===== config.mk =====
export PLATFORM = ihp-sg13g2
export DESIGN_NAME = seven_seg_scan_ctrl_flat
export DESIGN_NICKNAME = d
export VERILOG_FILES = /design/src/rtl/seven_seg_scan_ctrl_if.sv /design/src/rtl/seven_seg_scan_ctrl.sv /design/src/flat_wrapper.sv
export SDC_FILE = /design/constraint.sdc
export NUM_CORES = 1
export LEC_CHECK = 0
export BUFFER_PORTS_ARGS = -buffer_cell sg13g2_buf_4
export CAP_MARGIN = 20
export CORE_UTILIZATION = 59
export DETAILED_ROUTE_END_ITERATION = 8
export PLACE_DENSITY = 0.81
export SYNTH_ARGS = -nofsm -noshare
export SYNTH_HDL_FRONTEND = slang
export SYNTH_SLANG_ARGS = --single-unit

===== constraint.sdc =====
create_clock -name i_SYS_CLOCK -period 1.65 [get_ports i_SYS_CLOCK]
set_input_delay 0.495 -clock i_SYS_CLOCK [delete_from_list [all_inputs] [get_ports i_SYS_CLOCK]]
set_output_delay 0.495 -clock i_SYS_CLOCK [all_outputs]
set_load 0.05 [all_outputs]

===== src/rtl/seven_seg_scan_ctrl_if.sv =====
// Core-side bundle for the 6-digit 7-segment scan controller.
// The core (master) supplies the value, masks and control strobes; the
// controller (slave) returns the pin-level segment/select drive and status.
interface seven_seg_scan_ctrl_if;
   logic        i_ENABLE;
   logic        i_LOAD;
   logic [23:0] i_DIGITS;
   logic [5:0]  i_DP_MASK;
   logic [5:0]  i_BLANK_MASK;
   logic [6:0]  o_SEG;
   logic        o_SEG_DP;
   logic [5:0]  o_SEL;
   logic        o_PENDING;
   logic        o_FRAME_DONE;

   modport master (
      output i_ENABLE, i_LOAD, i_DIGITS, i_DP_MASK, i_BLANK_MASK,
      input  o_SEG, o_SEG_DP, o_SEL, o_PENDING, o_FRAME_DONE
   );

   modport slave (
      input  i_ENABLE, i_LOAD, i_DIGITS, i_DP_MASK, i_BLANK_MASK,
      output o_SEG, o_SEG_DP, o_SEL, o_PENDING, o_FRAME_DONE
   );
endinterface


===== src/rtl/seven_seg_scan_ctrl.sv =====
// Time-multiplexed scan controller for a 6-digit common-select 7-segment
// display. Each digit slot starts with a short all-dark gap to stop ghosting,
// then drives one select low with that digit's segments. Values from the core
// are double-buffered and only swapped in at the end of a full frame (or at
// once while the display is parked), so a frame never shows mixed values.
// The FSM registers describe the phase whose outputs are registered on the
// next edge, so outputs lag the phase registers by exactly one clock.
module seven_seg_scan_ctrl #(
   parameter logic [31:0] SCAN_DIVIDER = 32'hFF,
   parameter logic [31:0] BLANK_CYCLES = 32'd2
) (
   input logic                  i_SYS_CLOCK,
   input logic                  i_RESET_N,
   seven_seg_scan_ctrl_if.slave bus
);

   typedef enum logic [1:0] {
      BLANK = 2'd0,
      DRIVE = 2'd1,
      PARK  = 2'd2
   } state_t;

   localparam logic [31:0] DRIVE_CYCLES = SCAN_DIVIDER - BLANK_CYCLES;

   state_t      state_q, state_d, curState;
   logic [2:0]  idx_q, idx_d;
   logic [31:0] cnt_q, cnt_d;
   logic        boundary;
   logic        applyNow;

   logic [23:0] activeDigits_q, activeDigits_d;
   logic [5:0]  activeDp_q, activeDp_d;
   logic [5:0]  activeBlank_q, activeBlank_d;
   logic [23:0] pendDigits_q, pendDigits_d;
   logic [5:0]  pendDp_q, pendDp_d;
   logic [5:0]  pendBlank_q, pendBlank_d;
   logic        pending_q, pending_d;

   logic [5:0]  sel_q, sel_d;
   logic [6:0]  seg_q, seg_d;
   logic        segDp_q, segDp_d;
   logic        frameDone_q, frameDone_d;

   // Active-low hex to {G,F,E,D,C,B,A} segment pattern.
   function automatic logic [6:0] decodeHex(input logic [3:0] v);
      case (v)
         4'h0:    decodeHex = 7'h40;
         4'h1:    decodeHex = 7'h79;
         4'h2:    decodeHex = 7'h24;
         4'h3:    decodeHex = 7'h30;
         4'h4:    decodeHex = 7'h19;
         4'h5:    decodeHex = 7'h12;
         4'h6:    decodeHex = 7'h02;
         4'h7:    decodeHex = 7'h78;
         4'h8:    decodeHex = 7'h00;
         4'h9:    decodeHex = 7'h10;
         4'hA:    decodeHex = 7'h08;
         4'hB:    decodeHex = 7'h03;
         4'hC:    decodeHex = 7'h46;
         4'hD:    decodeHex = 7'h21;
         4'hE:    decodeHex = 7'h06;
         default: decodeHex = 7'h0E;
      endcase
   endfunction

   // Scan sequencing: advance the blank/drive phase, pick the digit drive for
   // the phase being left, and flag the last drive cycle of digit 5. A parked
   // display resumes as if it were at the first blank cycle of digit 0.
   always_comb begin
      state_d     = state_q;
      idx_d       = idx_q;
      cnt_d       = cnt_q;
      sel_d       = 6'h3F;
      seg_d       = 7'h7F;
      segDp_d     = 1'b1;
      boundary    = 1'b0;
      curState    = (state_q == PARK) ? BLANK : state_q;
      if (!bus.i_ENABLE) begin
         state_d = PARK;
         idx_d   = 3'd0;
         cnt_d   = 32'd0;
      end else begin
         case (curState)
            BLANK: begin
               if (cnt_q == BLANK_CYCLES - 32'd1) begin
                  state_d = DRIVE;
                  cnt_d   = 32'd0;
               end else begin
                  state_d = BLANK;
                  cnt_d   = cnt_q + 32'd1;
               end
            end
            DRIVE: begin
               if (!activeBlank_q[idx_q]) begin
                  sel_d   = ~(6'b000001 << idx_q);
                  seg_d   = decodeHex(activeDigits_q[{idx_q, 2'b00} +: 4]);
                  segDp_d = ~activeDp_q[idx_q];
               end
               if (cnt_q == DRIVE_CYCLES - 32'd1) begin
                  state_d = BLANK;
                  cnt_d   = 32'd0;
                  if (idx_q == 3'd5) begin
                     idx_d    = 3'd0;
                     boundary = 1'b1;
                  end else begin
                     idx_d = idx_q + 3'd1;
                  end
               end else begin
                  cnt_d = cnt_q + 32'd1;
               end
            end
            default: begin
               state_d = BLANK;
               idx_d   = 3'd0;
               cnt_d   = 32'd0;
            end
         endcase
      end
      frameDone_d = boundary;
   end

   // Double buffer: loads always land in the pending copy; the pending copy
   // moves to the displayed copy at a frame boundary or whenever parked. A
   // load coinciding with the swap survives as the next pending value.
   always_comb begin
      activeDigits_d = activeDigits_q;
      activeDp_d     = activeDp_q;
      activeBlank_d  = activeBlank_q;
      pendDigits_d   = pendDigits_q;
      pendDp_d       = pendDp_q;
      pendBlank_d    = pendBlank_q;
      pending_d      = pending_q;
      applyNow       = boundary || (state_q == PARK);
      if (applyNow && pending_q) begin
         activeDigits_d = pendDigits_q;
         activeDp_d     = pendDp_q;
         activeBlank_d  = pendBlank_q;
      end
      if (bus.i_LOAD) begin
         pendDigits_d = bus.i_DIGITS;
         pendDp_d     = bus.i_DP_MASK;
         pendBlank_d  = bus.i_BLANK_MASK;
         pending_d    = 1'b1;
      end else if (applyNow) begin
         pending_d = 1'b0;
      end
   end

   // State, buffers and registered pin drive; reset leaves the display dark
   // and throws away anything waiting in the pending buffer.
   always_ff @(posedge i_SYS_CLOCK or negedge i_RESET_N) begin
      if (!i_RESET_N) begin
         state_q        <= BLANK;
         idx_q          <= 3'd0;
         cnt_q          <= 32'd0;
         activeDigits_q <= 24'd0;
         activeDp_q     <= 6'd0;
         activeBlank_q  <= 6'd0;
         pendDigits_q   <= 24'd0;
         pendDp_q       <= 6'd0;
         pendBlank_q    <= 6'd0;
         pending_q      <= 1'b0;
         sel_q          <= 6'h3F;
         seg_q          <= 7'h7F;
         segDp_q        <= 1'b1;
         frameDone_q    <= 1'b0;
      end else begin
         state_q        <= state_d;
         idx_q          <= idx_d;
         cnt_q          <= cnt_d;
         activeDigits_q <= activeDigits_d;
         activeDp_q     <= activeDp_d;
         activeBlank_q  <= activeBlank_d;
         pendDigits_q   <= pendDigits_d;
         pendDp_q       <= pendDp_d;
         pendBlank_q    <= pendBlank_d;
         pending_q      <= pending_d;
         sel_q          <= sel_d;
         seg_q          <= seg_d;
         segDp_q        <= segDp_d;
         frameDone_q    <= frameDone_d;
      end
   end

   assign bus.o_SEL        = sel_q;
   assign bus.o_SEG        = seg_q;
   assign bus.o_SEG_DP     = segDp_q;
   assign bus.o_PENDING    = pending_q;
   assign bus.o_FRAME_DONE = frameDone_q;

endmodule


===== src/flat_wrapper.sv =====
// flat-port wrapper written by rule: the top's interface ports become plain ports
module seven_seg_scan_ctrl_flat 
#(
   parameter logic [31:0] SCAN_DIVIDER = 32'hFF,
   parameter logic [31:0] BLANK_CYCLES = 32'd2
)
  (i_SYS_CLOCK, i_RESET_N, bus_i_ENABLE, bus_i_LOAD, bus_i_DIGITS, bus_i_DP_MASK, bus_i_BLANK_MASK, bus_o_SEG, bus_o_SEG_DP, bus_o_SEL, bus_o_PENDING, bus_o_FRAME_DONE);
  seven_seg_scan_ctrl_if bus_i ();
  input logic i_SYS_CLOCK;
  input logic i_RESET_N;
  input wire logic [$bits(bus_i.i_ENABLE)-1:0] bus_i_ENABLE;
  input wire logic [$bits(bus_i.i_LOAD)-1:0] bus_i_LOAD;
  input wire logic [$bits(bus_i.i_DIGITS)-1:0] bus_i_DIGITS;
  input wire logic [$bits(bus_i.i_DP_MASK)-1:0] bus_i_DP_MASK;
  input wire logic [$bits(bus_i.i_BLANK_MASK)-1:0] bus_i_BLANK_MASK;
  output wire logic [$bits(bus_i.o_SEG)-1:0] bus_o_SEG;
  output wire logic [$bits(bus_i.o_SEG_DP)-1:0] bus_o_SEG_DP;
  output wire logic [$bits(bus_i.o_SEL)-1:0] bus_o_SEL;
  output wire logic [$bits(bus_i.o_PENDING)-1:0] bus_o_PENDING;
  output wire logic [$bits(bus_i.o_FRAME_DONE)-1:0] bus_o_FRAME_DONE;
  assign bus_i.i_ENABLE = bus_i_ENABLE;
  assign bus_i.i_LOAD = bus_i_LOAD;
  assign bus_i.i_DIGITS = bus_i_DIGITS;
  assign bus_i.i_DP_MASK = bus_i_DP_MASK;
  assign bus_i.i_BLANK_MASK = bus_i_BLANK_MASK;
  assign bus_o_SEG = bus_i.o_SEG;
  assign bus_o_SEG_DP = bus_i.o_SEG_DP;
  assign bus_o_SEL = bus_i.o_SEL;
  assign bus_o_PENDING = bus_i.o_PENDING;
  assign bus_o_FRAME_DONE = bus_i.o_FRAME_DONE;
  seven_seg_scan_ctrl #(.SCAN_DIVIDER(SCAN_DIVIDER), .BLANK_CYCLES(BLANK_CYCLES)) u_core (.i_SYS_CLOCK(i_SYS_CLOCK), .i_RESET_N(i_RESET_N), .bus(bus_i));
endmodule

==> metrics, run 1 <==
critical path endpoint=u_core.activeDp_q[3]$_DFFE_PN0P_; DR vias=3981; H-tree depth=5; top_reg_cell synth=dfrbpq_1; Sink Count=125; r2r setup slk=0.07 ns; Remaining Overflow, GRT=0; Clock Power Share=30.2%; Hold Slack=0.233 ns; cell-by-cell listing of the critical path=nor4_2 -> nand4_1 -> nor4_2 -> and2_2 -> o21ai_1 -> buf_8 -> buf_1 -> mux2_1; critical path class=reg -> reg; Mapped Cells=493; Worst Setup Start Kind=flip-flop; antenna violations before repair=0; largest net degree at the start of global routing=17; Post-Syn Area=10500 um2; cts hold-fix bufs=0; max-fanout violation count=1; P&R area growth vs syn=17.3%; Power Dens Cells=621 nW/um2; syn nets=533; Crit path max-delay family=simple AND/OR/NAND/NOR gates; synthesized area per cell=21.3 um2; #FFs+latches synth=125; slowest cell on the critical path=dfrbpq_1; most instantiated cells after synthesis=125 x dfrbpq_1, 71 x mux2_1, 46 x nor2_1; core area=17100 um2; ratio of cells with drive above 1 in the final layout=20.3%; Flop pwr share=60.3%; Slew headroom=89.2%; Initial Util=61.5%; R2R Path End=u_core.activeDp_q[3]$_DFFE_PN0P_; Power Internal=6340 uW; drt first-iter violations=208; most frequent cell after synthesis=dfrbpq_1; Max Cap Violations=0; Setup crit start=u_core.cnt_q[10]$_DFF_PN0_; Final ANT Viol Nets=0; FF-to-FF Start=u_core.cnt_q[10]$_DFF_PN0_; routed len/inst=25.7 um; Worst setup EP type=flip-flop; TritonCTS clock tree=built; first-pass GRT wire length=27000 um; Synth area leaders=dfrbpq_1 58%, mux2_1 12%, nor2_1 3.2%, xnor2_1 2.5%, nand2_1 1.8%; DRC=0; die height=169 um; failing checks=max-fanout violations; worst path arrival time=1.88 ns; GRT Resource Usage Total=8.21%; total routed wirelength=16400 um; Root Buffer=buf_4; Fmax=635 MHz; Worst path depth=8; Hold WC Path Type=in -> reg; port buffer count=55; DP HPWL=12000 um; n_diodes=0; crit path time final=1.58 ns; Leak=0.385 uW; Final Wtd Congestion=0.494; CP dominant cell by count=nor4_2; register area share after synthesis=58.2%; drt first pass iters=4; YS warnings=1; Pwr Total=7670 uW; Crit path required time=1.96 ns; Util after Layout=72.2%; run status=complete, but fails checks; Worst Path Buf+Inv=2; CTS Buffer Depth=3; Sw Ratio=17.4%; clk_skew=0.0100 ns; Final Hold Fails=0; Worst-Margin Slew=0.272 ns; # IOs=56; switching power=1330 uW; placement row count=34; fin crit share=95.5%; die width=169 um; total CTS buffers=49; Gate power share=9.5%; Clk Latency, worst-skew pair=0.43 ns; die area=28400 um2; Tapcells=0; vias in the first global route=4218; Synth top area share=58.2%; Worst Reg2Reg Path Length in Cells=8; Avg Vias per Cell=6.23; Synth cell types=35; critical path's largest stage delay=0.22 ns; final setup fails=0; crit path max fanout=7; Yosys top cell by area=dfrbpq_1; max-slew violations=0; FILL cells=725; setup TNS=0 ns; worst vdd ir=0.00706 V; CTS clock-pin slew for the worst setup and hold paths=0.04 ns; nets=678
[state kept, by name, summed over array words and instances, names as in the netlist]
name	cells
u_core.bus.o_SEG_DP	1
u_core.activeDigits_q	24
u_core.cnt_q	32
u_core.activeDp_q	6
u_core.activeBlank_q	6
u_core.bus.o_PENDING	1
u_core.bus.o_SEG	7
u_core.pendDigits_q	24
u_core.pendBlank_q	6
u_core.idx_q	3
u_core.state_q	2
u_core.pendDp_q	6
u_core.bus.o_SEL	6
u_core.bus.o_FRAME_DONE	1
[cells by family (layout without fill, tap and decap cells)]
| logic type | after synthesis | in the layout | share of synthesized area, % |
|---|---|---|---|
| mux | 80 | 80 | 14.5 |
| buf+inv | 53 | 199 | 4.93 |
| compound gates | 46 | 46 | 4.47 |
| flops | 125 | 125 | 58.2 |
| xor+xnor | 30 | 30 | 4.14 |
| simple gates | 159 | 159 | 13.8 |
[what timing repair did]
action | CTS | global route
setup buffers | 0 | 4
endpoints found under the hold margin | 0 | 0
gates resized for setup | 0 | 2
endpoints found under the setup margin | 0 | 18
[worst register-to-register path, delay by kind of cell, from the launching register on]
kind	cells	stage delay (ns)
mux	1	0.16
buf+inv	2	0.25
compound gates	1	0.10
flops	1	0.22
simple gates	4	0.73
[worst min-delay path by stage]
stage                                         from                            end  depth (start not counted)
5_1_grt                               bus_i_ENABLE  u_core.state_q[1]$_DFFE_PN0P_                          2
3_5_place_dp   u_core.activeBlank_q[5]$_DFFE_PN0P_  u_core.bus.o_SEL[5]$_DFF_PN1_                          1
3_3_place_gp   u_core.activeBlank_q[5]$_DFFE_PN0P_  u_core.bus.o_SEL[5]$_DFF_PN1_                          1
2_1_floorplan  u_core.activeBlank_q[5]$_DFFE_PN0P_  u_core.bus.o_SEL[5]$_DFF_PN1_                          1
4_1_cts                               bus_i_ENABLE  u_core.state_q[1]$_DFFE_PN0P_                          2
6_report                              bus_i_ENABLE  u_core.state_q[1]$_DFFE_PN0P_                          2
[area by class of cell]
cell class,count,area (um2),area share (%)
flip-flops and latches,125,6130,49.6
multi-input cells,315,3880,31.4
repair buffers,119,1310,10.6
clock buffers,49,856,6.94
inverters,28,156,1.26
clock inverters,3,16.3,0.132
[through the flow]
step	cells	instance area, um2	setup slack, ns
3_3_place_gp	583	11400	0.144
3_5_place_dp	583	11400	0.0931
4_1_cts	635	12300	0.0666
6_report	639	12300	0.0747
2_1_floorplan	493	10500	0.129
5_1_grt	639	12300	-0.0460
[cell usage in the layout (no fill, tap or decap), types with 2 or more instances in the layout]
master	n
a21o_1	8
a21oi_1	17
a221oi_1	4
and2_1	8
and3_1	4
buf_1	56
buf_2	4
buf_4	91
buf_8	17
dfrbpq_1	124
inv_1	29
inv_2	2
mux2_1	71
mux2_2	6
mux4_1	3
nand2_1	25
nand2_2	2
nand2b_1	9
nand3_1	10
nand3b_1	2
nand4_1	11
nor2_1	46
nor2b_1	8
nor3_1	14
nor3_2	2
nor4_1	11
nor4_2	4
o21ai_1	16
xnor2_1	18
xor2_1	12
[metal layers]
metal | GRT usage (%) | wire [um]
Metal5 | 0 | 13
Metal4 | 0.353 | 481
Metal3 | 12.2 | 6590
Metal2 | 21.4 | 9320
[power by group through the flow]
stage	combinational (uW)	clock, uW	sequential, uW
after floorplan	542	0	4610
after global placement	677	0	4660
after detailed placement	705	0	4670
after CTS	712	2330	4630
after global routing	792	2510	4650
final	726	2320	4620
Power figures use the tool's default switching activity.
==> inputs of run 2 (changes only) <==
--- a/config.mk
+++ b/config.mk
@@ -7,9 +7,10 @@
 export LEC_CHECK = 0
 export BUFFER_PORTS_ARGS = -buffer_cell sg13g2_buf_4
 export CAP_MARGIN = 20
-export CORE_UTILIZATION = 59
+export CORE_UTILIZATION = 53
 export DETAILED_ROUTE_END_ITERATION = 8
-export PLACE_DENSITY = 0.81
+export PLACE_DENSITY = 0.77
+export REMOVE_ABC_BUFFERS = 1
 export SYNTH_ARGS = -nofsm -noshare
 export SYNTH_HDL_FRONTEND = slang
 export SYNTH_SLANG_ARGS = --single-unit
==> constraint.sdc (replaced) <==
create_clock -name i_SYS_CLOCK -period 1.3 [get_ports i_SYS_CLOCK]
set_input_delay 0.39 -clock i_SYS_CLOCK [delete_from_list [all_inputs] [get_ports i_SYS_CLOCK]]
set_output_delay 0.39 -clock i_SYS_CLOCK [all_outputs]
set_load 0.05 [all_outputs]
==> run 2 against run 1 <==
The flow finishes with violations (max-fanout violations, negative setup slack). Global-route usage is 0.51 points higher. Hold slack worse by 0.013 ns. Final cell count is 16% higher. Non-clock buffer count is 101 higher. Power is 59% higher. Routed wire length is 28% higher. First-iteration DRC count is 23% higher. Fmax is 5.8% higher. Clock-buffer cell count stayed put. Via count is 15% higher. Critical path type unchanged. Highest routed layer is now Metal4.
==> metrics, run 2 (same netlist as run 1, synthesis figures left out) <==
run status=complete, but fails checks (unchanged); failing checks=max-fanout violations, negative setup slack (was max-fanout violations); Metal4 Usage GRT=0.307% (was 0.353%); nets=779 (was 678); Worst Reg2Reg Path Length in Cells=9 (was 8); clk_skew=0.00639 ns (was 0.0100 ns); H-tree depth=5 (unchanged); Worst setup EP type=flip-flop (unchanged); FF-to-FF Start=u_core.cnt_q[8]$_DFF_PN0_ (was u_core.cnt_q[10]$_DFF_PN0_); Hold Slack=0.220 ns (was 0.233 ns); Crit path required time=1.54 ns (was 1.96 ns); Slew headroom=89.8% (was 89.2%); register area=6140 um2 (was 6130 um2); Avg Vias per Cell=6.20 (was 6.23); Fmax=672 MHz (was 635 MHz); Tapcells=0 (unchanged); Clk Latency, worst-skew pair=0.36 ns (was 0.43 ns); Top reg by flops=u_core.cnt_q (unchanged); antenna violations before repair=0 (unchanged); Final Hold Fails=0 (unchanged); CTS clock-pin slew for the worst setup and hold paths=0.02 ns (was 0.04 ns); worst path arrival time=1.73 ns (was 1.88 ns); R2R Path End=u_core.activeDigits_q[1]$_DFFE_PN0P_ (was u_core.activeDp_q[3]$_DFFE_PN0P_); DP HPWL=13400 um (was 12000 um); Worst-Margin Slew=0.256 ns (was 0.272 ns); DRC=0 (unchanged); GR Util Metal3=12.7% (was 12.2%); Pwr Total=12200 uW (was 7670 uW); P&R area growth vs syn=36.6% (was 17.3%); Leak=0.443 uW (was 0.385 uW); TritonCTS clock tree=built (unchanged); unrepaired setup endpoints after global routing=yes; Flop pwr share=48.6% (was 60.3%); GRT Resource Usage Total=8.71% (was 8.21%); cts hold-fix bufs=0 (unchanged); total routed wirelength=21000 um (was 16400 um); crit path max fanout=8 (was 7); Sink Count=125 (unchanged); # IOs=56 (unchanged); GRT busiest layer=Metal2 (unchanged); crit path time final=1.49 ns (was 1.58 ns); ratio of cells with drive above 1 in the final layout=30.3% (was 20.3%); die area=30900 um2 (was 28400 um2); Sw Ratio=17.4% (about the same); Power Dens Cells=846 nW/um2 (was 621 nW/um2); largest net degree at the start of global routing=17 (unchanged); max-slew violations=0 (unchanged); final worst slack=-0.189 ns (was 0.0747 ns); CTS Buffer Depth=3 (unchanged); Largest regs=u_core.cnt_q x32, u_core.activeDigits_q x24, u_core.pendDigits_q x24 (unchanged); drt first pass iters=4 (unchanged); Root Buffer=buf_8 (was buf_4); Max Cap Violations=0 (unchanged); most frequent cells in the layout=118 x dfrbpq_1, 103 x buf_1, 71 x mux2_1 (was 124 x dfrbpq_1, 91 x buf_4, 71 x mux2_1); first-pass GRT wire length=31100 um (was 27000 um); DR vias=4588 (was 3981); Initial Util=55.1% (was 61.5%); max-fanout violation count=1 (unchanged); fin crit share=115% (was 95.5%); Clock Power Share=41.6% (was 30.2%); n_diodes=0 (unchanged); final setup fails=58 (was 0); setup TNS=-7.30 ns (was 0 ns); FILL cells=694 (was 725); Placement Setup Slack=-0.158 ns (was 0.0931 ns); placement row count=36 (was 34); die height=176 um (was 169 um); critical path class=reg -> reg (unchanged); vias in the first global route=4655 (was 4218); Final Wtd Congestion=0.490 (was 0.494); Final ANT Viol Nets=0 (unchanged); Power Internal=10000 uW (was 6340 uW); Hold Path Cell Cnt=2 (unchanged); die width=176 um (was 169 um); switching power=2120 uW (was 1330 uW); Gate power share=9.9% (was 9.5%); drt first-iter violations=255 (was 208); leading cell type in the layout, fill and taps excluded=dfrbpq_1 (unchanged); Hold Path Origin=bus_i_DP_MASK[1] (was bus_i_ENABLE); Hold WC Path Type=in -> reg (unchanged); Largest register FFs=32 (unchanged); Metal2 usage=23.1% (was 21.4%); routed len/inst=28.3 um (was 25.7 um); total CTS buffers=49 (unchanged); Remaining Overflow, GRT=0 (unchanged); r2r setup slk=-0.19 ns (was 0.07 ns); WHS Endpoint=u_core.pendDp_q[1]$_DFFE_PN0P_ (was u_core.state_q[1]$_DFFE_PN0P_); area occupied by multi-input gates=4070 um2 (was 3880 um2); worst vdd ir=0.0153 V (was 0.00706 V); Worst Setup Start Kind=flip-flop (unchanged); port buffer count=55 (unchanged); core area=19100 um2 (was 17100 um2)
[run 2: cell types whose count changed in the layout (fill, tap and decap cells not counted), sizes merged]
cell  delta
buf    +101
[run 2: power by group through the flow]
stage          clock [uW]  combinational (uW)  sequential, uW
3_5_place_dp            0                1000            5920
4_1_cts              5090                1030            5900
6_report             5050                1200            5910
2_1_floorplan           0                 642            5850
3_3_place_gp            0                 957            5920
5_1_grt              5300                1290            5940
[run 2: critical path: stages (launching register included)]
cell      delay (ns)
dfrbpq_2        0.18
buf_2           0.08
nor4_2          0.10
nand4_1         0.21
nor4_2          0.15
and2_2          0.15
o21ai_1         0.12
buf_2           0.13
buf_8           0.10
mux2_1          0.15
[run 2: routing by layer]
layer	up-vias	share of wire, %	wire [um]
Metal5	-	0	0
Metal4	0	4.9	1030
Metal3	157	39	8240
Metal2	2126	56	11700
Metal1	2305	-	-
[run 2: worst max-delay path by stage]
stage                                            from                                    end  slack (ns)
after floorplan           u_core.idx_q[1]$_DFFE_PN0P_  u_core.activeDigits_q[12]$_DFFE_PN0P_       -1.26
after global placement     u_core.cnt_q[16]$_DFF_PN0_  u_core.activeDigits_q[16]$_DFFE_PN0P_       -0.11
after detailed placement   u_core.cnt_q[28]$_DFF_PN0_    u_core.activeBlank_q[3]$_DFFE_PN0P_       -0.16
after CTS                   u_core.cnt_q[9]$_DFF_PN0_             u_core.cnt_q[31]$_DFF_PN0_       -0.14
after global routing        u_core.cnt_q[9]$_DFF_PN0_             u_core.cnt_q[13]$_DFF_PN0_       -0.30
final                       u_core.cnt_q[8]$_DFF_PN0_   u_core.activeDigits_q[1]$_DFFE_PN0P_       -0.19
[run 2: metrics by stage]
stage	cells	cell area [um2]	util, %
floorplan	468	10200	-
global placement	650	12100	63.2
detailed placement	650	12100	63.2
CTS	719	13800	72.6
global route	740	14400	75.3
finish	740	14400	75.3
[run 2: cell type report]
type | instances | share of cell area, %
inverters | 28 | 1.11
clock buffers | 49 | 10.5
clock inverters | 3 | 0.114
flip-flops and latches | 125 | 42.7
multi-input cells | 315 | 28.3
repair buffers | 220 | 17.3
[run 2: repair_timing]
item	4_1_cts	5_1_grt
setup buffers	19	25
pin swaps	20	28
setup endpoints to repair	70	73
gates resized for setup	32	57
==> inputs of run 3 (changes only) <==
--- a/config.mk
+++ b/config.mk
@@ -5,11 +5,12 @@
 export SDC_FILE = /design/constraint.sdc
 export NUM_CORES = 1
 export LEC_CHECK = 0
+export ABC_AREA = 1
 export BUFFER_PORTS_ARGS = -buffer_cell sg13g2_buf_4
 export CAP_MARGIN = 20
-export CORE_UTILIZATION = 53
+export CORE_UTILIZATION = 32
 export DETAILED_ROUTE_END_ITERATION = 8
-export PLACE_DENSITY = 0.77
+export PLACE_DENSITY = 0.5
 export REMOVE_ABC_BUFFERS = 1
 export SYNTH_ARGS = -nofsm -noshare
 export SYNTH_HDL_FRONTEND = slang
==> run 3 against run 2 <==
The flow still finishes with violations (max-fanout violations, negative setup slack). Hold slack got worse by 0.033 ns. Non-clock buffer count increased by 40. Synthesized cell count increased by 22%. Sequential share of layout area decreased by 0.96 points. Critical path depth increased by 4. Final cell count increased by 21%. Setup slack got worse by 0.072 ns. Core utilization decreased by 27 points. Final area increased by 2.3%. Critical endpoint is now u_core.cnt_q[31]$_DFF_PN0_.
==> metrics, run 3 <==
run status=complete, but fails checks (unchanged); failing checks=max-fanout violations, negative setup slack (unchanged); die width=211 um (was 176 um); Synth cell types=28 (was 35); Hold WC Path Type=in -> reg (unchanged); most frequent cells in the layout=139 x buf_1, 119 x dfrbpq_1, 87 x inv_1 (was 118 x dfrbpq_1, 103 x buf_1, 71 x mux2_1); GRT Resource Usage Total=6.01% (was 8.71%); Power Internal=9850 uW (was 10000 uW); vias in the first global route=5133 (was 4655); Final Wtd Congestion=0.492 (was 0.490); Gate power share=9.4% (was 9.9%); Crit path required time=1.54 ns (about the same); post-synthesis simple-gate area fraction=19.7% (was 13.8%); Metal3 wire length=8320 um (was 8240 um); XOR/XNOR Fraction of Synth Area=0.438% (was 4.14%); max-slew violations=0 (unchanged); DP HPWL=14200 um (was 13400 um); n_diodes=0 (unchanged); Sw Ratio=17.6% (was 17.4%); Compound-Gate Fraction of Synth Area=11.4% (was 4.47%); Avg Vias per Cell=5.33 (was 6.20); CTS Buffer Depth=3 (unchanged); total routed wirelength=20000 um (was 21000 um); Cell Area, Placed=12000 um2 (was 12100 um2); fin crit share=120% (was 115%); Synth area leaders=dfrbpq_1 62%, nand2_1 7.5%, o21ai_1 7.4%, inv_1 5.3%, nor2_1 3.9% (was dfrbpq_1 58%, mux2_1 12%, nor2_1 3.2%, xnor2_1 2.5%, nand2_1 1.8%); port buffer count=55 (unchanged); first-pass GRT wire length=31400 um (was 31100 um); switching power=2110 uW (was 2120 uW); Clock Power Share=42.5% (was 41.6%); final setup fails=56 (was 58); TritonCTS clock tree=built (unchanged); DR vias=4757 (was 4588); max-fanout violation count=1 (unchanged); Synth top area share=61.5% (was 58.2%); # IOs=56 (unchanged); critical path's largest stage delay=0.18 ns (was 0.21 ns); fin cells=893 (was 740); final worst slack=-0.261 ns (was -0.189 ns); CP dominant cell by count=nor3_2; Tapcells=0 (unchanged); Final ANT Viol Nets=0 (unchanged); Worst setup EP type=flip-flop (unchanged); YS warnings=1 (unchanged); slowest cell on the critical path=dfrbpq_1 (was nand4_1); combinational family with the most area after synthesis=simple AND/OR/NAND/NOR gates (was multiplexers); routed len/inst=22.3 um (was 28.3 um); most instantiated cells after synthesis=125 x dfrbpq_1, 103 x nand2_1, 97 x inv_1 (was 125 x dfrbpq_1, 71 x mux2_1, 46 x nor2_1); drt first-iter violations=190 (was 255); worst path arrival time=1.81 ns (was 1.73 ns); P&R area growth vs syn=47.7% (was 36.6%); nets=932 (was 779); Hold Slack=0.188 ns (was 0.220 ns); placed cells=799 (was 650); Crit path max-delay family=simple AND/OR/NAND/NOR gates (unchanged); crit path max fanout=4 (was 8); clk_skew=0.00404 ns (was 0.00639 ns); Post-Syn Area=9950 um2 (was 10500 um2); placement row count=46 (was 36); Worst-Margin Slew=0.216 ns (was 0.256 ns); Largest regs=u_core.cnt_q x32, u_core.activeDigits_q x24, u_core.pendDigits_q x24 (unchanged); cts hold-fix bufs=0 (unchanged); Top reg by flops=u_core.cnt_q (unchanged); Initial Util=32.6% (was 55.1%); core area=30500 um2 (was 19100 um2); Yosys top cell by area=dfrbpq_1 (unchanged); DRT Metal2 WL=11300 um (was 11700 um); #FFs+latches synth=125 (unchanged); Fmax=641 MHz (was 672 MHz); cell-by-cell listing of the critical path=nand2_2 -> nor2_2 -> nand3_1 -> nor3_2 -> nand4_1 -> buf_2 -> nor3_2 -> nand4_1 -> buf_4 -> nor3_2 -> nand2_2 -> nand2b_2 -> nor2b_2 (was buf_2 -> nor4_2 -> nand4_1 -> nor4_2 -> and2_2 -> o21ai_1 -> buf_2 -> buf_8 -> mux2_1); Root Buffer=buf_8 (unchanged); unrepaired setup endpoints after global routing=yes (unchanged); Max Cap Violations=0 (unchanged); Sink Count=125 (unchanged); CTS clock-pin slew for the worst setup and hold paths=0.03 ns (was 0.02 ns); DRC=0 (unchanged); setup TNS=-7.11 ns (was -7.30 ns); synthesized area per cell=16.5 um2 (was 21.3 um2); most frequent cell after synthesis=dfrbpq_1 (unchanged); worst vdd ir=0.0123 V (was 0.0153 V); H-tree depth=5 (unchanged); Power Dens Cells=814 nW/um2 (was 846 nW/um2); register area share after synthesis=61.5% (was 58.2%); Largest register FFs=32 (unchanged); die area=44700 um2 (was 30900 um2); total CTS buffers=49 (unchanged); critical path class=reg -> reg (unchanged); Final Hold Fails=0 (unchanged); Metal4 wire length=320 um (was 1030 um); Slew headroom=91.4% (was 89.8%); Worst Path Buf+Inv=2 (was 3); Flop pwr share=48.2% (was 48.6%); Leak=1.11 uW (was 0.443 uW); Pwr Total=12000 uW (was 12200 uW); drt first pass iters=4 (unchanged); largest net degree at the start of global routing=17 (unchanged); leading cell type in the layout, fill and taps excluded=buf_1 (was dfrbpq_1); Clk Latency, worst-skew pair=0.37 ns (was 0.36 ns); die height=211 um (was 176 um); ratio of cells with drive above 1 in the final layout=29.9% (was 30.3%); Worst Setup Start Kind=flip-flop (unchanged); antenna violations before repair=0 (unchanged); Remaining Overflow, GRT=0 (unchanged); crit path time final=1.56 ns (was 1.49 ns); post-synthesis mux area share=0% (was 14.5%); top_reg_cell synth=dfrbpq_1 (unchanged); fin area=14700 um2 (was 14400 um2); Mapped Cells=602 (was 493)
==> run 3: cell count changes after synthesis, moves of 7 or more <==
| cell | previous run | this run |
|---|---|---|
| a22oi_1 | 1 | 12 |
| mux2_1 | 71 | 0 |
| xnor2_1 | 18 | 2 |
| xor2_1 | 12 | 1 |
| nor2_1 | 46 | 53 |
| inv_1 | 26 | 97 |
| nand2_1 | 26 | 103 |
| nor3_1 | 14 | 28 |
| buf_1 | 12 | 21 |
| o21ai_1 | 16 | 81 |
==> run 3: timing repair <==
action                                  CTS  global route
resized for setup                        47            93
pin swaps                                25            43
endpoints found under the setup margin   65            72
setup buffers                            38            19
==> run 3: metal layers <==
metal	GRT usage, %	share of wire (%)	vias to the layer above
Metal4	0.00991	1.6	0
Metal2	14.8	57	2067
Metal1	-	-	2639
Metal3	9.75	42	51
Metal5	0	0	-
==> run 3: layout make-up <==
type | instances | area (um2)
fill | 1768 | 15900
sequential | 125 | 6130
multi-input combinational | 358 | 3440
timing repair buffer | 260 | 3040
clock buffer | 49 | 1500
inverter | 98 | 566
clock inverter | 3 | 16.3
==> run 3: power groups by stage <==
stage	Sequential [uW]	Combinational [uW]	Clock (uW)
6_report	5760	1120	5080
5_1_grt	5790	1230	5320
4_1_cts	5760	899	5130
3_5_place_dp	5790	799	0
3_3_place_gp	5790	780	0
2_1_floorplan	5750	383	0
==> run 3: kinds of logic (layout without fill, tap and decap cells) <==
family	count (synthesis)	count (layout)
compound gates	117	117
xor+xnor	3	3
flops	125	125
buf+inv	119	410
simple gates	238	238
==> run 3: final timing paths <==
check	start	end	slack [ns]	cells after the start
worst min-delay path	bus_i_ENABLE	u_core.state_q[1]$_DFFE_PN0P_	0.19	2
min in group asynchronous	i_RESET_N	u_core.idx_q[2]$_DFFE_PN0P_	0.25	1
worst min register to register	u_core.activeBlank_q[5]$_DFFE_PN0P_	u_core.bus.o_SEL[5]$_DFF_PN1_	0.28	1
worst max-delay path	u_core.cnt_q[0]$_DFF_PN0_	u_core.cnt_q[31]$_DFF_PN0_	-0.26	13
worst max register to register	u_core.cnt_q[0]$_DFF_PN0_	u_core.cnt_q[31]$_DFF_PN0_	-0.26	13
max in group asynchronous	i_RESET_N	u_core.bus.o_SEL[1]$_DFF_PN1_	0.69	3
==> run 3: per-stage QoR <==
step,utilization [%],setup WS [ns]
after floorplan,-,-0.962
after global placement,39.2,-0.290
after detailed placement,39.2,-0.380
after CTS,45.7,-0.264
after global routing,48.1,-0.414
final,48.1,-0.261
